Note: the PDK is modified. The flow below ran on IHP SG13G2 with a modified .lib file, in which the cells' delays, pin capacitances and power were randomly rescaled. The results are therefore not those of the original IHP SG13G2. The other PDK files (.lef, .gds, wire RC) are unchanged.

--- src/rtl/countdown_timer_8_bits.sv ---
// Loadable 8-bit down-counter with prescaler, one-shot/auto-reload and pause.
// Optional sticky irq flag enabled by macro COUNTDOWN_STICKY_IRQ_EN.
module countdown_timer_8_bits #(
  parameter int DIV = 1
) (
  input  logic       clk,
  input  logic       rst,
  input  logic       tick,
  input  logic       load,
  input  logic [7:0] din,
  input  logic       start,
  input  logic       stop,
  input  logic       auto_reload,
  output logic [7:0] q,
  output logic       busy,
  output logic       zero,
  output logic       done
`ifdef COUNTDOWN_STICKY_IRQ_EN
  ,
  input  logic       irq_clr,
  output logic       irq
`endif
);

  localparam int PW = (DIV > 2) ? $clog2(DIV) : 1;
  localparam logic [PW-1:0] PMAX = PW'(DIV - 1);

  localparam logic [1:0] IDLE = 2'd0;
  localparam logic [1:0] RUN  = 2'd1;
  localparam logic [1:0] HOLD = 2'd2;

  logic [1:0]    state;
  logic [7:0]    reload;
  logic [PW-1:0] psc;

  assign busy = (state != IDLE);
  assign zero = (q == 8'd0);

  // Timer state machine: count, reload, pause and terminal pulse.
  always_ff @(posedge clk) begin
    if (rst) begin
      state  <= IDLE;
      q      <= 8'd0;
      reload <= 8'd0;
      psc    <= '0;
      done   <= 1'b0;
    end else begin
      done <= 1'b0;
      case (state)
        IDLE: begin
          if (load) begin
            q      <= din;
            reload <= din;
            psc    <= '0;
          end else if (start) begin
            if (q != 8'd0) begin
              state <= RUN;
              psc   <= '0;
            end else begin
              done <= 1'b1;
            end
          end
        end
        RUN: begin
          if (stop) begin
            state <= HOLD;
          end else begin
            if (load)
              reload <= din;
            if (tick) begin
              if (psc == PMAX) begin
                psc <= '0;
                if (q > 8'd1) begin
                  q <= q - 8'd1;
                end else begin
                  done <= 1'b1;
                  if (auto_reload && reload != 8'd0) begin
                    q <= reload;
                  end else begin
                    q     <= 8'd0;
                    state <= IDLE;
                  end
                end
              end else begin
                psc <= psc + 1'b1;
              end
            end
          end
        end
        HOLD: begin
          if (stop) begin
            state <= IDLE;
          end else if (load) begin
            q      <= din;
            reload <= din;
            psc    <= '0;
          end else if (start) begin
            if (q != 8'd0) begin
              state <= RUN;
            end else begin
              done  <= 1'b1;
              state <= IDLE;
            end
          end
        end
        default: state <= IDLE;
      endcase
    end
  end

`ifdef COUNTDOWN_STICKY_IRQ_EN
  // Sticky flag: set by each done pulse, cleared by irq_clr; set wins.
  always_ff @(posedge clk) begin
    if (rst)
      irq <= 1'b0;
    else if (done)
      irq <= 1'b1;
    else if (irq_clr)
      irq <= 1'b0;
  end
`endif

endmodule

--- config.mk ---
export PLATFORM = ihp-sg13g2
export DESIGN_NAME = countdown_timer_8_bits
export DESIGN_NICKNAME = d
export VERILOG_FILES = /design/src/rtl/countdown_timer_8_bits.sv
export SDC_FILE = /design/constraint.sdc
export NUM_CORES = 1
export LEC_CHECK = 0
export ABC_AREA = 0
export BUFFER_PORTS_ARGS = -buffer_cell sg13g2_buf_2
export CORE_UTILIZATION = 57
export CTS_BUF_LIST = sg13g2_buf_4
export CTS_CLUSTER_DIAMETER = 60
export DETAILED_ROUTE_END_ITERATION = 8
export GPL_TIMING_DRIVEN = 0
export LIB_FILES = /design/modified/sg13g2_stdcell_typ_1p20V_25C.lib
export PLACE_DENSITY = 0.83
export SLEW_MARGIN = 20
export SYNTH_ARGS = -nofsm -noshare
export SYNTH_HDL_FRONTEND = slang
export SYNTH_SLANG_ARGS = --single-unit
--- constraint.sdc ---
create_clock -name clk -period 1.2 [get_ports clk]
set_clock_uncertainty 0.05 [all_clocks]
set_input_delay 0.24 -clock clk [delete_from_list [all_inputs] [get_ports clk]]
set_output_delay 0.24 -clock clk [all_outputs]
set_load 0.005 [all_outputs]
--- ihp-sg13g2_excerpts/config.mk ---
# From ihp-sg13g2/config.mk (excerpt)
# A value set with ?= is a default, which the design's own settings replace.
export DONT_USE_CELLS += \
sg13g2_lgcp_1 \
sg13g2_sighold \
sg13g2_slgcp_1 \
sg13g2_dfrbp_2
export MIN_ROUTING_LAYER    ?= Metal2
export MAX_ROUTING_LAYER    ?= Metal5
--- ihp-sg13g2_excerpts/tech.lef ---
# From ihp-sg13g2/lef/sg13g2_tech.lef (excerpt)
LAYER Metal1
  TYPE ROUTING ;
  DIRECTION HORIZONTAL ;
  PITCH 0.42 ;
  WIDTH 0.16 ;
END Metal1
LAYER Metal2
  TYPE ROUTING ;
  DIRECTION VERTICAL ;
  PITCH 0.48 ;
  WIDTH 0.20 ;
END Metal2
LAYER Metal3
  TYPE ROUTING ;
  DIRECTION HORIZONTAL ;
  PITCH 0.42 ;
  WIDTH 0.20 ;
END Metal3
LAYER Metal4
  TYPE ROUTING ;
  DIRECTION VERTICAL ;
  PITCH 0.48 ;
  WIDTH 0.20 ;
END Metal4
LAYER Metal5
  TYPE ROUTING ;
  DIRECTION HORIZONTAL ;
  PITCH 0.42 ;
  WIDTH 0.20 ;
END Metal5
# From ihp-sg13g2/lef/sg13g2_stdcell.lef (excerpt)
SITE CoreSite
  CLASS CORE ;
  SIZE 0.48 BY 3.78 ;
END CoreSite
--- ihp-sg13g2_excerpts/setRC.tcl ---
# From ihp-sg13g2/setRC.tcl (excerpt)
# Resistance in kohm and capacitance in pF, per um of wire. Final timing uses extracted values instead.
set_layer_rc -layer Metal2 -resistance 2.53519E-03 -capacitance 1.69121E-04
set_layer_rc -layer Metal3 -resistance 1.54329E-03 -capacitance 1.82832E-04
set_layer_rc -layer Metal4 -resistance 6.31424E-04 -capacitance 1.66454E-04
set_layer_rc -layer Metal5 -resistance 6.84051E-04 -capacitance 8.57431E-05
set_wire_rc -signal -resistance 2.07259E-03 -capacitance 1.73072E-04
set_wire_rc -clock -resistance 2.48603E-03 -capacitance 1.44812E-04
--- ihp-sg13g2_excerpts/modified/cells.lib ---
/* modified .lib (not the original values) */
/* Excerpt of the modified library that the flow read. Cells: for some kinds of gate, the type with
   the most instances after synthesis of the first run. Some cells of the worst setup path after
   layout of the first run are included. Some of that path's arcs have their delay table, with only
   the index points near the path's slews and loads. Further tables are examples, with their first
   few index points only. Everything else is left out. */
/* /design/modified/sg13g2_stdcell_typ_1p20V_25C.lib (modified) */
library (sg13g2_stdcell_typ_1p20V_25C) {
  delay_model : table_lookup;
  capacitive_load_unit (1,pf);
  leakage_power_unit : "1pW";
  time_unit : "1ns";
  voltage_unit : "1V";
  nom_voltage : 1.2;
  power_lut_template (POWER_7x7ds1) {
    variable_1 : input_transition_time;
    variable_2 : total_output_net_capacitance;
  }
  lu_table_template (TIMING_DELAY_7x7ds1) {
    variable_1 : input_net_transition;
    variable_2 : total_output_net_capacitance;
  }
  power_lut_template (passive_POWER_7x1ds1) {
    variable_1 : input_transition_time;
  }
  cell (sg13g2_a21oi_1) {
    area : 9.072;
    cell_leakage_power : 105.319;
    pin (Y) {
      direction : "output";
      function : "!((A1*A2)+B1)";
      timing () {
        related_pin : "A1";
        timing_sense : negative_unate;
        timing_type : combinational;
        cell_rise (TIMING_DELAY_7x7ds1) {
          index_1 ("0.0186, 0.0966");
          index_2 ("0.001, 0.0234");
          values ( \
            "0.0389355, 0.148323", \
            "0.0602977, 0.175264" \
          );
        }
      }
      internal_power () {
        related_pin : "B1";
        rise_power (POWER_7x7ds1) {
          index_1 ("0.0186, 0.0966, 0.174");
          index_2 ("0.001, 0.0234");
          values ( \
            "0.00224888, 0.00269757", \
            "0.00218927, 0.00244801", \
            "0.00234369, 0.00237125" \
          );
        }
      }
    }
    pin (A1) {
      direction : "input";
      capacitance : 0.00244128;
    }
    pin (A2) {
      direction : "input";
      capacitance : 0.00247009;
    }
    pin (B1) {
      direction : "input";
      capacitance : 0.00233141;
    }
  }
  cell (sg13g2_and2_1) {
    area : 9.072;
    cell_leakage_power : 108.712;
    pin (X) {
      direction : "output";
      function : "(A*B)";
      timing () {
        related_pin : "A";
        timing_sense : positive_unate;
        timing_type : combinational;
        cell_rise (TIMING_DELAY_7x7ds1) {
          index_1 ("0.0186, 0.0966, 0.174");
          index_2 ("0.001, 0.0234");
          values ( \
            "0.0464082, 0.0945574", \
            "0.068941, 0.117772", \
            "0.0837277, 0.133136" \
          );
        }
      }
    }
    pin (A) {
      direction : "input";
      capacitance : 0.00177979;
    }
    pin (B) {
      direction : "input";
      capacitance : 0.00177528;
    }
  }
  cell (sg13g2_buf_1) {
    area : 7.2576;
    cell_leakage_power : 72.8092;
    pin (X) {
      direction : "output";
      function : "A";
    }
    pin (A) {
      direction : "input";
      capacitance : 0.00210495;
    }
  }
  cell (sg13g2_buf_2) {
    area : 9.072;
    pin (X) {
      direction : "output";
      function : "A";
      timing () {
        related_pin : "A";
        timing_sense : positive_unate;
        timing_type : combinational;
        cell_rise (TIMING_DELAY_7x7ds1) {
          index_1 ("0.0186, 0.0966");
          index_2 ("0.001, 0.0468, 0.078");
          values ( \
            "0.0370051, 0.0832933, 0.112178", \
            "0.0617155, 0.108717, 0.13757" \
          );
        }
      }
    }
    pin (A) {
      direction : "input";
      capacitance : 0.00243591;
    }
  }
  cell (sg13g2_dfrbpq_1) {
    area : 48.9888;
    cell_leakage_power : 377.782;
    pin (Q) {
      direction : "output";
      function : "IQ";
      timing () {
        related_pin : "CLK";
        timing_sense : non_unate;
        timing_type : rising_edge;
        cell_fall (TIMING_DELAY_7x7ds1) {
          index_1 ("0.0186, 0.0966");
          index_2 ("0.0234, 0.039");
          values ( \
            "0.173568, 0.202297", \
            "0.204888, 0.23373" \
          );
        }
      }
    }
    pin (CLK) {
      direction : "input";
      capacitance : 0.00188338;
      internal_power () {
        rise_power (passive_POWER_7x1ds1) {
          index_1 ("0.0186, 0.0966, 0.174");
          values ( \
            "0.0122619, 0.0118332, 0.0118625" \
          );
        }
      }
    }
    pin (D) {
      direction : "input";
      capacitance : 0.000965342;
    }
    pin (RESET_B) {
      direction : "input";
      capacitance : 0.00345893;
    }
    ff (IQ,IQN) {
      clear : "RESET_B'";
      clocked_on : "CLK";
      next_state : "D";
    }
  }
  cell (sg13g2_inv_1) {
    area : 5.4432;
    cell_leakage_power : 52.2927;
    pin (Y) {
      direction : "output";
      function : "!(A)";
      timing () {
        related_pin : "A";
        timing_sense : negative_unate;
        timing_type : combinational;
        cell_rise (TIMING_DELAY_7x7ds1) {
          index_1 ("0.0186, 0.0966");
          index_2 ("0.001, 0.0234");
          values ( \
            "0.0166574, 0.0687665", \
            "0.0322651, 0.103177" \
          );
        }
      }
    }
    pin (A) {
      direction : "input";
      capacitance : 0.00200722;
    }
  }
  cell (sg13g2_nand2_1) {
    area : 7.2576;
    cell_leakage_power : 49.5598;
    pin (Y) {
      direction : "output";
      function : "!(A*B)";
      timing () {
        related_pin : "B";
        timing_sense : negative_unate;
        timing_type : combinational;
        cell_fall (TIMING_DELAY_7x7ds1) {
          index_1 ("0.174, 0.3294, 0.6408");
          index_2 ("0.001, 0.0234");
          values ( \
            "0.0517798, 0.137451", \
            "0.0646332, 0.17331", \
            "0.0817075, 0.229106" \
          );
        }
      }
      internal_power () {
        related_pin : "B";
        rise_power (POWER_7x7ds1) {
          index_1 ("0.0186, 0.0966");
          index_2 ("0.001, 0.0234");
          values ( \
            "0.00138107, 0.00148553", \
            "0.00127306, 0.00138915" \
          );
        }
      }
    }
    pin (A) {
      direction : "input";
      capacitance : 0.00268391;
    }
    pin (B) {
      direction : "input";
      capacitance : 0.00276965;
    }
  }
  cell (sg13g2_nor2_1) {
    area : 7.2576;
    cell_leakage_power : 96.1913;
    pin (Y) {
      direction : "output";
      function : "!(A+B)";
      timing () {
        related_pin : "B";
        timing_sense : negative_unate;
        timing_type : combinational;
        cell_rise (TIMING_DELAY_7x7ds1) {
          index_1 ("0.0186, 0.0966");
          index_2 ("0.001, 0.0234, 0.039");
          values ( \
            "0.0357981, 0.169563, 0.260557", \
            "0.0589015, 0.20522, 0.296315" \
          );
        }
      }
    }
    pin (A) {
      direction : "input";
      capacitance : 0.00270621;
    }
    pin (B) {
      direction : "input";
      capacitance : 0.00259796;
    }
  }
  cell (sg13g2_o21ai_1) {
    area : 9.072;
    cell_leakage_power : 89.9144;
    pin (Y) {
      direction : "output";
      function : "!((A1+A2)*B1)";
      timing () {
        related_pin : "A1";
        timing_sense : negative_unate;
        timing_type : combinational;
        cell_rise (TIMING_DELAY_7x7ds1) {
          index_1 ("0.0186, 0.0966, 0.174");
          index_2 ("0.001, 0.0234");
          values ( \
            "0.0715204, 0.239281", \
            "0.102023, 0.273954", \
            "0.121856, 0.303629" \
          );
        }
      }
    }
    pin (A1) {
      direction : "input";
      capacitance : 0.0028321;
    }
    pin (A2) {
      direction : "input";
      capacitance : 0.0028061;
    }
    pin (B1) {
      direction : "input";
      capacitance : 0.00269609;
    }
  }
  cell (sg13g2_or3_1) {
    area : 12.7008;
    cell_leakage_power : 78.0307;
    pin (X) {
      direction : "output";
      function : "(A+B+C)";
      timing () {
        related_pin : "A";
        timing_sense : positive_unate;
        timing_type : combinational;
        cell_rise (TIMING_DELAY_7x7ds1) {
          index_1 ("0.0186, 0.0966, 0.174");
          index_2 ("0.001, 0.0234, 0.039");
          values ( \
            "0.0593919, 0.121621, 0.161834", \
            "0.0970066, 0.159599, 0.199775", \
            "0.12258, 0.186177, 0.226318" \
          );
        }
      }
    }
    pin (A) {
      direction : "input";
      capacitance : 0.00210133;
    }
    pin (B) {
      direction : "input";
      capacitance : 0.00204738;
    }
    pin (C) {
      direction : "input";
      capacitance : 0.00194649;
    }
  }
  cell (sg13g2_tiehi) {
    area : 7.2576;
    cell_leakage_power : 52.8402;
    pin (L_HI) {
      direction : "output";
      function : "1";
    }
  }
  cell (sg13g2_xor2_1) {
    area : 14.5152;
    cell_leakage_power : 153.398;
    pin (X) {
      direction : "output";
      function : "(A^B)";
      timing () {
        related_pin : "A";
        timing_sense : non_unate;
        timing_type : combinational;
        cell_rise (TIMING_DELAY_7x7ds1) {
          index_1 ("0.0186, 0.0966, 0.174");
          index_2 ("0.001, 0.0234");
          values ( \
            "0.0463937, 0.150627", \
            "0.0689983, 0.176776", \
            "0.0828315, 0.198788" \
          );
        }
      }
    }
    pin (A) {
      direction : "input";
      capacitance : 0.0053431;
    }
    pin (B) {
      direction : "input";
      capacitance : 0.00477612;
    }
  }
}
Results with the modified .lib:
== Cells and area after synthesis of the first run, for the excerpt's cell types ==
{| class="wikitable"
|+ Instances and area
! cell !! count !! area of all instances (sq um)
|-
| nand2_1 || 24 || 174.2
|-
| a21oi_1 || 22 || 199.6
|-
| dfrbpq_1 || 19 || 930.8
|-
| o21ai_1 || 13 || 117.9
|-
| nor2_1 || 11 || 79.8
|-
| buf_1 || 5 || 36.3
|-
| inv_1 || 5 || 27.2
|-
| or3_1 || 4 || 50.8
|-
| and2_1 || 3 || 27.2
|-
| xor2_1 || 1 || 14.5
|-
| buf_2 || 1 || 9.1
|-
| tiehi || 1 || 7.3
|-
| types not in the excerpt (21) || 46 || 546.1
|-
| all cells || 155 || 2220.8
|}

== Slew, load and delay along the final worst setup path of the first run ==
With extracted wires. A load is pins plus wire; the timer also models wire resistance, so a delay can differ from the table's value at that load.

* Path kind: register to output
* Launch clock arrival: 0.1097 ns

{| class="wikitable"
|+ Arcs
! cell !! pins !! transitions !! input wire delay (ns) !! input transition (ns) !! output load (pF) !! arc delay (ns) !! arrival at the output (ns)
|-
| dfrbpq_1 || CLK->Q || rise->fall || 0.0000 || 0.0221 || 0.0377 || 0.2007 || 0.3104
|-
| nor3_2 || A->Y || fall->rise || 0.0008 || 0.1002 || 0.0328 || 0.2415 || 0.5527
|-
| nand2_1 || B->Y || rise->fall || 0.0003 || 0.2369 || 0.0161 || 0.1207 || 0.6738
|-
| nor2_1 || B->Y || fall->rise || 0.0002 || 0.0902 || 0.0030 || 0.0702 || 0.7441
|-
| buf_2 || A->X || rise->rise || 0.0000 || 0.0573 || 0.0071 || 0.0554 || 0.7996
|}

* Data arrival time: 0.7996 ns
* Data required time: 0.9100 ns
* Setup slack: 0.1104 ns

Results with the modified .lib:
==> results of run 1 <==
==> worst paths after layout <==
check,endpoint,slack [ns]
worst max-delay path,zero,0.11
worst min-delay path,reload[4],0.20
worst max register to register,q[7],0.13
worst min register to register,reload[4],0.20
==> cell type report <==
type | instances | area (um2) | area share
Sequential cell | 19 | 931 | 0.342
Clock inverter | 1 | 5.44 | 0.00200
Multi-Input combinational cell | 123 | 1190 | 0.436
Timing Repair Buffer | 34 | 292 | 0.107
Clock buffer | 5 | 72.6 | 0.0267
Tie cell | 19 | 138 | 0.0507
Buffer | 7 | 68.9 | 0.0253
Inverter | 5 | 27.2 | 0.0100
==> cell usage in the layout, fill, tap and decap left out, drive strengths merged, types with 6 or more instances in the layout <==
| master | n |
|---|---|
| tiehi | 19 |
| inv | 6 |
| nand2 | 24 |
| dfrbpq | 19 |
| a21oi | 22 |
| nor2 | 11 |
| o21ai | 13 |
| buf | 46 |
==> cells in the mapped netlist <==
cell type,instances
nor2b_2,1
o21ai_1,13
nor2_1,11
nand4_1,5
or2_2,1
or4_2,1
buf_8,1
nand3_1,4
nor4_1,3
inv_1,5
dfrbpq_1,19
or3_2,1
buf_1,5
and3_1,2
tiehi,1
and2_1,3
a21o_1,1
a221oi_1,2
nor2b_1,3
nand2_1,24
a22oi_1,2
nor3_2,2
or3_1,4
a21oi_1,22
xor2_1,1
buf_2,1
and4_1,1
nor3_1,3
nand2b_1,5
nand3b_1,5
or4_1,1
nor4_2,1
or2_1,1
==> through the flow <==
stage | std cells | hold WS [ns] | total power, uW | instance area, um2 | setup slack [ns]
final | 213 | 0.195 | 1560 | 2720 | 0.110
after global routing | 213 | 0.203 | 1630 | 2720 | 0.0203
after CTS | 211 | 0.195 | 1550 | 2710 | 0.0110
after detailed placement | 205 | 0.189 | 1320 | 2630 | 0.117
after global placement | 198 | 0.182 | 1300 | 2580 | 0.139
after floorplan | 173 | 0.170 | 1220 | 2350 | 0.259
==> power breakdown <==
part	switching [uW]	total (uW)	internal [uW]
sequential	36.8	1060	1020
combinational	153	265	112
clock	122	234	112
==> sequential cells by signal (all words and copies together) (netlist names) <==
register and count:
reload 8, done 1, state 2, q 8
==> layer usage <==
metal	vias up	part of all wire	routed length (um)
Metal2	561	0.52	2440
Metal3	32	0.44	2040
Metal5	-	0	0
Metal4	0	0.042	197
Metal1	662	-	-
==> critical path, cell delays in order, from the launching register on <==
cell and delay (ns):
dfrbpq_1 0.20, nor3_2 0.24, nand2_1 0.12, nor2_1 0.07
buf_2 0.06
==> kinds of logic (layout without fill, tap and decap cells) <==
kind of cell / after synthesis / count (layout)
XOR/XNOR: 1 / 1
AND/OR/NAND/NOR: 82 / 82
buffers and inverters: 12 / 52
flip-flops: 19 / 19
other: 1 / 19
AO/OA/AOI/OAI: 40 / 40
==> impl_results.md, run 1 <==
* Top Ports at 26
* Hold Buf Count CTS at 0
* Pins over their fanout limit at 0
* Via count at between 1k and 1.5k
* Max Clock Freq at 918 MHz
* Vert. Die Dim at slightly below 100 um
* Final Hold Vio Count at 0
* Total wire length at ~4700 um
* Setup TNS at 0 ns
* Area share of the leading cell type in the synthesized netlist at 0.419
* Critical path launch point type: flop
* Number of buffers created by CTS at 5
* Sequential fraction of the synthesis area at 0.419
* Endpoints failing setup at 0
* Post-synthesis cell type count at 33
* Clock Pin Slew Worst Setup and Hold Paths at 0.02 ns
* HP Class: flop to flop
* # port buffers at 25
* GRT overflow at 0
* Relative slew slack at 0.906
* IR drop worst, VDD at 0.00517 V
* Die width at about 100 um
* Largest family of logic cells by synthesized area: simple AND/OR/NAND/NOR gates
* Metal3 GRT Util at 0.113
* Complex-gate fraction of the synthesized area at 0.172
* Post-route minimum period at between 1 and 1.5 ns
* Post-Synthesis Cells at between 150 and 200
* Final period util at 0.908
* Global routing's busiest layer: Metal2
* Tap Count at 0
* Post-CTS Setup Bufs at 0
* Core footprint at 3740 um2
* Status: finished, final reports clean
* Syn-to-layout area delta at 22.5%
* Final Wtd Congestion at roughly 0.47
* RR Startpoint: state[0]
* Share of layout cells above drive strength 1 at 0.183
* Yosys warns at 1
* Clock root buffer: buf_4
* CP required at 0.91 ns
* Synth area leaders: dfrbpq_1, a21oi_1, nand2_1
* ANT cells at 0
* Post-DP HPWL at 3740 um
* GRT Util Overall at 0.0747
* TritonCTS clock tree: built
* Crit. End Element: primary output
* First-pass GRT wire length at 7710 um
* Final Slew Violations at 0
* CTS H-tree depth at 2
* Skew-Pair Late Insertion Delay at around 0.11 ns
* CP startpoint: q[1]
* Critical path type: flop to primary output
* Layout Nets at around 230
* Die area at 9490 um2
* Pre-antenna DRT Iters at 4
* Global Route Metal2 Usage at 0.196
* Wire per inst at 21.9 um
* Max cap viols at 0
* Initial core utilization at 0.593
* Simple-gate share of the synthesized area at 0.356
* Yosys top cell by area: dfrbpq_1
* Vias in the first global route at about 1.3k
* Drt drc at 0
* Mux share of post-synthesis cell area at 0
* Xor/xnor share of the synthesized area at 0.00654
* CP arrival at roughly 0.80 ns
* GRT Metal4 Usage at 0
* Row cnt at 16
* Worst-Margin Slew at about 0.24 ns
* Post-CTS sizing at 0
* P per Cell Area at approximately 570 nW/um2
* Unrepaired setup endpoints after global routing: false
* Largest net degree at the start of global routing at 9
* #FFs+latches synth at 19
* Lkg Pwr at around 0.065 uW
* Highest fanout seen on the critical path at 8
* Via/cell ratio at 5.89
* Antenna Nets Post-Route at 0
* Initial antenna violation count at 0
* Mapped cell area at 2220 um2
* DR iter-0 viols at 103
* FF-to-FF path depth at 8
* Post-layout util at 0.727
* Hold Path Stages at 2
* Clock buffer depth at 2
* Hold path start: reload[4]
* Sink Count at 19
* Syn avg cell area at 14.3 um2
* Final-layout fill cell count at approximately 180
(Power assumes the default switching activity.)
==> run 2: changes to the inputs <==
--- a/config.mk
+++ b/config.mk
@@ -7,6 +7,7 @@
 export LEC_CHECK = 0
 export ABC_AREA = 0
 export BUFFER_PORTS_ARGS = -buffer_cell sg13g2_buf_2
+export CORE_MARGIN = 17
 export CORE_UTILIZATION = 57
 export CTS_BUF_LIST = sg13g2_buf_4
 export CTS_CLUSTER_DIAMETER = 60
Results with the modified .lib:
==> run 2 against run 1 <==
Clock power down 7%. Combinational power is 6% higher. First-iteration DRC count grew 41%. Global-route usage increased by 0.096 points. Sequential share of layout area down 0.45 points. Flip-flop and latch count unchanged. Critical path depth stayed put. Total power about the same. Die area is 2.0% lower. Clock-buffer cell count unchanged. Hold slack about the same. Worst setup slack improved by 0.025 ns. Largest power group unchanged.
==> impl_results.md, run 2 (same netlist as run 1, synthesis figures left out) <==
* Post-DP HPWL at 3750 um (+0.22%)
* Syn-to-layout area delta at 24.2%
* Final Hold Vio Count at 0 (unchanged)
* Final Wtd Congestion at 0.474 (about the same)
* ANT cells at 0 (unchanged)
* CP required at 0.91 ns (about the same)
* Post-route minimum period at 1.06 ns (-0.0252 ns)
* Largest net degree at the start of global routing at 9 (unchanged)
* Pins over their fanout limit at 0 (unchanged)
* CTS H-tree depth at 2 (unchanged)
* Final Slew Violations at 0 (unchanged)
* GRT Util Overall at 0.0756 (+0.000956)
* Metal3 WL at 1920 um (-5.5%)
* Sequential power share at 0.679 (about the same)
* HP Class: flop to flop
* DR iter-0 viols at 145 (+41%)
* Area of the multi-input gates at 1190 um2 (+0.46%)
* Lkg Pwr at 0.0640 uW (-2.1%)
* Top Ports at 26 (unchanged)
* Commonest non-fill, non-tap cells in the layout: buf_2, nand2_1, a21oi_1
* Initial antenna violation count at 0 (unchanged)
* Pre-antenna DRT Iters at 4 (unchanged)
* Via count at 1346 (+7.3%)
* Via/cell ratio at 6.20 (+5.3%)
* Drt drc at 0 (unchanged)
* Die width at 96.4 um (-1.0%)
* NetSw at 305 uW (-2.3%)
* Critical path launch point type: flop
* # port buffers at 25 (unchanged)
* CP arrival at 0.77 ns (-0.03 ns)
* Clock Pin Slew Worst Setup and Hold Paths at 0.02 ns (about the same)
* Final-layout fill cell count at 176 (-3.8%)
* First-pass GRT wire length at 7640 um (-0.93%)
* Fin worst setup slack at 0.136 ns (+0.0252 ns)
* P per Cell Area at 564 nW/um2 (-1.3%)
* Vert. Die Dim at 96.4 um (-1.0%)
* Most common cell after layout, fill and taps aside: buf_2
* WL Metal2 at 2320 um (-4.7%)
* Vias in the first global route at 1293 (+0.54%)
* Initial core utilization at 0.593 (unchanged)
* Largest stage delay, worst path at 0.22 ns (-0.02 ns)
* Leading registers by flop count: q: 8 flops, reload: 8 flops, state: 2 flops
* Total wire length at 4760 um (+1.9%)
* Core footprint at 3740 um2 (unchanged)
* Skew-Pair Late Insertion Delay at 0.11 ns (about the same)
* Switching share of total power at 0.196 (-0.00469)
* Layout Nets at 233 (+1.7%)
* Pre-CTS setup slack at 0.0749 ns (-0.0418 ns)
* Critical-path cell list: nor3_2 > nand2_1 > nor2_1 > buf_2
* Gate power share at 0.181 (+0.011)
* Non-filler cells, final at 217 (+1.9%)
* GRT overflow at 0 (unchanged)
* Highest fanout seen on the critical path at 8 (unchanged)
* Crit. End Element: primary output
* Wire per inst at 21.9 um (about the same)
* Metal4 routed WL at 456 um (+130%)
* Clock power share at 0.140 (-0.010)
* Clock root buffer: buf_4
* Antenna Nets Post-Route at 0 (unchanged)
* Unrepaired setup endpoints after global routing: false
* Clock buffer depth at 2 (unchanged)
* FF+latch area at 931 um2 (unchanged)
* Status: finished, final reports clean
* Row cnt at 16 (unchanged)
* Hold Buf Count CTS at 0 (unchanged)
* Max Clock Freq at 939 MHz (+2.4%)
* Die area at 9300 um2 (-2.0%)
* IR drop worst, VDD at 0.00653 V (+26%)
* Slowest-stage cell, CP: nor3_2
* Int Pwr at 1250 uW (+0.60%)
* Final period util at 0.887 (-0.0210)
* Number of buffers created by CTS at 5 (unchanged)
* Worst-Margin Slew at 0.205 ns (-0.0315 ns)
* Top routing layer used: Metal5
* TritonCTS clock tree: built
* Max cap viols at 0 (unchanged)
* Tap Count at 0 (unchanged)
* CP delay by family, top: simple AND/OR/NAND/NOR gates
* Sink Count at 19 (unchanged)
* Relative slew slack at 0.918 (+0.0126)
* Endpoints failing setup at 0 (unchanged)
* Post-layout util at 0.736 (+0.00969)
* Critical path type: flop to primary output
* Placed cell count at 205 (unchanged)
* Setup TNS at 0 ns (unchanged)
* CP Buf/Inv Count at 1 (unchanged)
* Share of layout cells above drive strength 1 at 0.189 (+0.00584)
==> run 2: worst min-delay path, delay by kind of cell, from the launching register on <==
family,cells,cell delay (ns)
compound gates,1,0.04
simple gates,1,0.02
flops,1,0.15
==> run 2: area by class of cell <==
| type | count | share of cell area |
|---|---|---|
| sequential | 19 | 0.337 |
| tie | 19 | 0.0500 |
| timing repair buffer | 38 | 0.117 |
| multi-input combinational | 123 | 0.432 |
| buffer | 7 | 0.0250 |
| clock buffer | 5 | 0.0263 |
| inverter | 5 | 0.00987 |
| clock inverter | 1 | 0.00197 |
==> run 2: path summary, 6_finish.rpt <==
check,slack (ns),startpoint,depth (start not counted),endpoint
worst max-delay path,0.14,q[1],4,zero
worst min-delay path,0.20,reload[4],2,reload[4]
worst max register to register,0.16,state[0],8,q[2]
worst min register to register,0.20,reload[4],2,reload[4]
==> run 2: timing repair <==
item,CTS,global route
cloned,0,0
pin swaps,1,1
endpoints found under the hold margin,0,0
resized for setup,0,1
setup endpoints to repair,1,2
setup buffers,0,6
==> run 2: metal layers <==
metal	global-route usage	vias up
Metal5	0	-
Metal4	0.00431	6
Metal3	0.106	78
Metal2	0.207	594
Metal1	-	668
==> run 2: power groups by stage <==
stage / Clock, uW / Combinational (uW) / Sequential (uW)
finish: 217 / 281 / 1060
global route: 256 / 317 / 1060
CTS: 227 / 260 / 1060
detailed placement: 0 / 257 / 1060
global placement: 0 / 240 / 1060
floorplan: 0 / 165 / 1050
==> run 2: through the flow <==
step                      area [um2]  hold WS (ns)  power [uW]
after global placement          2580         0.183        1300
after CTS                       2710         0.196        1540
final                           2760         0.196        1560
after floorplan                 2350         0.170        1220
after global routing            2760         0.194        1630
after detailed placement        2630         0.190        1320
==> run 3: changes to the inputs <==
--- a/config.mk
+++ b/config.mk
@@ -6,15 +6,15 @@
 export NUM_CORES = 1
 export LEC_CHECK = 0
 export ABC_AREA = 0
-export BUFFER_PORTS_ARGS = -buffer_cell sg13g2_buf_2
-export CORE_MARGIN = 17
-export CORE_UTILIZATION = 57
+export CORE_AREA = 17 17 80 83
 export CTS_BUF_LIST = sg13g2_buf_4
 export CTS_CLUSTER_DIAMETER = 60
 export DETAILED_ROUTE_END_ITERATION = 8
+export DIE_AREA = 0 0 97 100
+export DONT_BUFFER_PORTS = 1
 export GPL_TIMING_DRIVEN = 0
 export LIB_FILES = /design/modified/sg13g2_stdcell_typ_1p20V_25C.lib
-export PLACE_DENSITY = 0.83
+export PLACE_DENSITY = 0.75
 export SLEW_MARGIN = 20
 export SYNTH_ARGS = -nofsm -noshare
 export SYNTH_HDL_FRONTEND = slang
Results with the modified .lib:
==> run 3 against run 2 <==
Via count fell by 9.1%. Hold slack got worse by 0.041 ns. Maximum frequency fell by 1.3%. Critical path type is now flop to flop. Critical endpoint is now q[2]. Worst setup slack got worse by 0.014 ns.
==> impl_results.md, run 3 (same netlist as run 1, synthesis figures left out) <==
* Top Ports at 26 (unchanged)
* Crit. End Element: flop
* Critical path launch point type: flop
* Die width at 97 um (+0.60%)
* Tap Count at 0 (unchanged)
* Highest fanout seen on the critical path at 8 (unchanged)
* Largest stage delay, worst path at 0.17 ns (-0.05 ns)
* Antenna Nets Post-Route at 0 (unchanged)
* CP Buf/Inv Count at 4 (+3)
* GRT Util Overall at 0.0702 (-0.00541)
* Relative slew slack at 0.911 (-0.00693)
* Die area at 9700 um2 (+4.3%)
* Max Clock Freq at 928 MHz (-1.3%)
* Endpoints failing setup at 0 (unchanged)
* Clock root buffer: buf_4
* Final Wtd Congestion at 0.459 (-3.0%)
* Pre-CTS setup slack at 0.132 ns (+0.0574 ns)
* Initial core utilization at 0.588 (-0.00456)
* Layout Nets at 205 (-12%)
* Number of buffers created by CTS at 5 (unchanged)
* Sink Count at 19 (unchanged)
* Critical path type: flop to flop
* Core footprint at 3770 um2 (+0.78%)
* Syn-to-layout area delta at 12.7%
* Final-layout fill cell count at 195 (+11%)
* CP required at 1.15 ns (+0.24 ns)
* Leading registers by flop count: q: 8 flops, reload: 8 flops, state: 2 flops
* HP Class: input port to flop
* Final Slew Violations at 0 (unchanged)
* Worst path most repeated cell: buf_1
* CP delay by family, top: compound AO/OA/AOI/OAI gates
* Post-route minimum period at 1.08 ns (+0.0136 ns)
* Vias in the first global route at 1131 (-13%)
* Total wire length at 4560 um (-4.2%)
* # port buffers at 0 (-100%)
* Row cnt at 16 (unchanged)
* Max cap viols at 0 (unchanged)
* Lkg Pwr at 0.0764 uW (+19%)
* Post-DP HPWL at 3560 um (-5.1%)
* Vert. Die Dim at 100 um (+3.7%)
* Final period util at 0.898 (+0.0113)
* Unrepaired setup endpoints after global routing: false
* Critical-path cell list: buf_1 > buf_1 > nand2b_1 > a21oi_1 > a21oi_1 > buf_1 > buf_1 > a21oi_1 > a221oi_1
* Via/cell ratio at 6.47 (+4.3%)
* Final Hold Vio Count at 0 (unchanged)
* First-pass GRT wire length at 7160 um (-6.3%)
* GRT overflow at 0 (unchanged)
* Slowest-stage cell, CP: a21oi_1
* Pre-antenna DRT Iters at 4 (unchanged)
* Status: finished, final reports clean
* Fin worst setup slack at 0.122 ns (-0.0136 ns)
* Wire per inst at 24.1 um (+10%)
* Largest net degree at the start of global routing at 10 (+1)
* IR drop worst, VDD at 0.00422 V (-35%)
* Post-CTS sizing at 0 (unchanged)
* Skew-Pair Late Insertion Delay at 0.11 ns (about the same)
* CP arrival at 1.03 ns (+0.26 ns)
* Setup TNS at 0 ns (unchanged)
* Pins over their fanout limit at 0 (unchanged)
* Most common cell after layout, fill and taps aside: nand2_1
* Via count at 1223 (-9.1%)
* DR iter-0 viols at 131 (-9.7%)
* Clock Pin Slew Worst Setup and Hold Paths at 0.02 ns (about the same)
* Worst-Margin Slew at 0.223 ns (+0.0174 ns)
* CTS H-tree depth at 2 (unchanged)
* ANT cells at 0 (unchanged)
* Share of layout cells above drive strength 1 at 0.0794 (-0.110)
* P per Cell Area at 607 nW/um2 (+7.5%)
* TritonCTS clock tree: built
* Drt drc at 0 (unchanged)
* Initial antenna violation count at 0 (unchanged)
* Commonest non-fill, non-tap cells in the layout: nand2_1, a21oi_1, dfrbpq_1, tiehi, buf_1
* Clock buffer depth at 2 (unchanged)
==> run 3: cell types whose count changed in the layout (fill, tap and decap cells not counted) <==
cell,previous run,this run
a21oi_1,21,22
buf_1,17,14
buf_2,27,2
a21oi_2,1,0
==> run 3: worst paths after layout <==
path          endpoint      start  cells after the start  slack (ns)
min reg2reg  reload[3]  reload[3]                      2        0.19
min          reload[6]     din[6]                      2        0.15
max reg2reg       q[2]   state[0]                      9        0.12
max               q[2]   state[0]                      9        0.12
==> run 3: where the power goes <==
| part | internal [uW] | total [uW] | switching (uW) |
|---|---|---|---|
| registers | 1020 | 1060 | 40.8 |
| clock network | 111 | 224 | 112 |
| logic | 94.5 | 234 | 139 |
==> run 3: what timing repair did <==
action                                  4_1_cts  5_1_grt
setup buffers                                 0        4
hold buffers                                  0        0
endpoints found under the setup margin        0        1
==> run 3: per-layer routing <==
layer	global-route usage	wire [um]
Metal5	0	0
Metal4	0	186
Metal3	0.0984	1980
Metal2	0.198	2400
==> run 3: metrics by stage <==
step                cells  hold WS, ns  total power, uW  instance area [um2]  utilization
floorplan             173        0.170             1220                 2350            -
global placement      173        0.182             1260                 2350        0.623
detailed placement    179        0.190             1280                 2400        0.635
CTS                   185        0.154             1510                 2470        0.655
global route          189        0.155             1590                 2500        0.663
finish                189        0.154             1520                 2500        0.663
==> run 3: final cells by class <==
cell class,count,area (um2),area share
Clock inverter,1,5.44,0.00217
Multi-Input combinational cell,123,1190,0.474
Buffer,7,68.9,0.0275
Sequential cell,19,931,0.372
Timing Repair Buffer,10,74.4,0.0297
Tie cell,19,138,0.0551
Inverter,5,27.2,0.0109
Clock buffer,5,72.6,0.0290
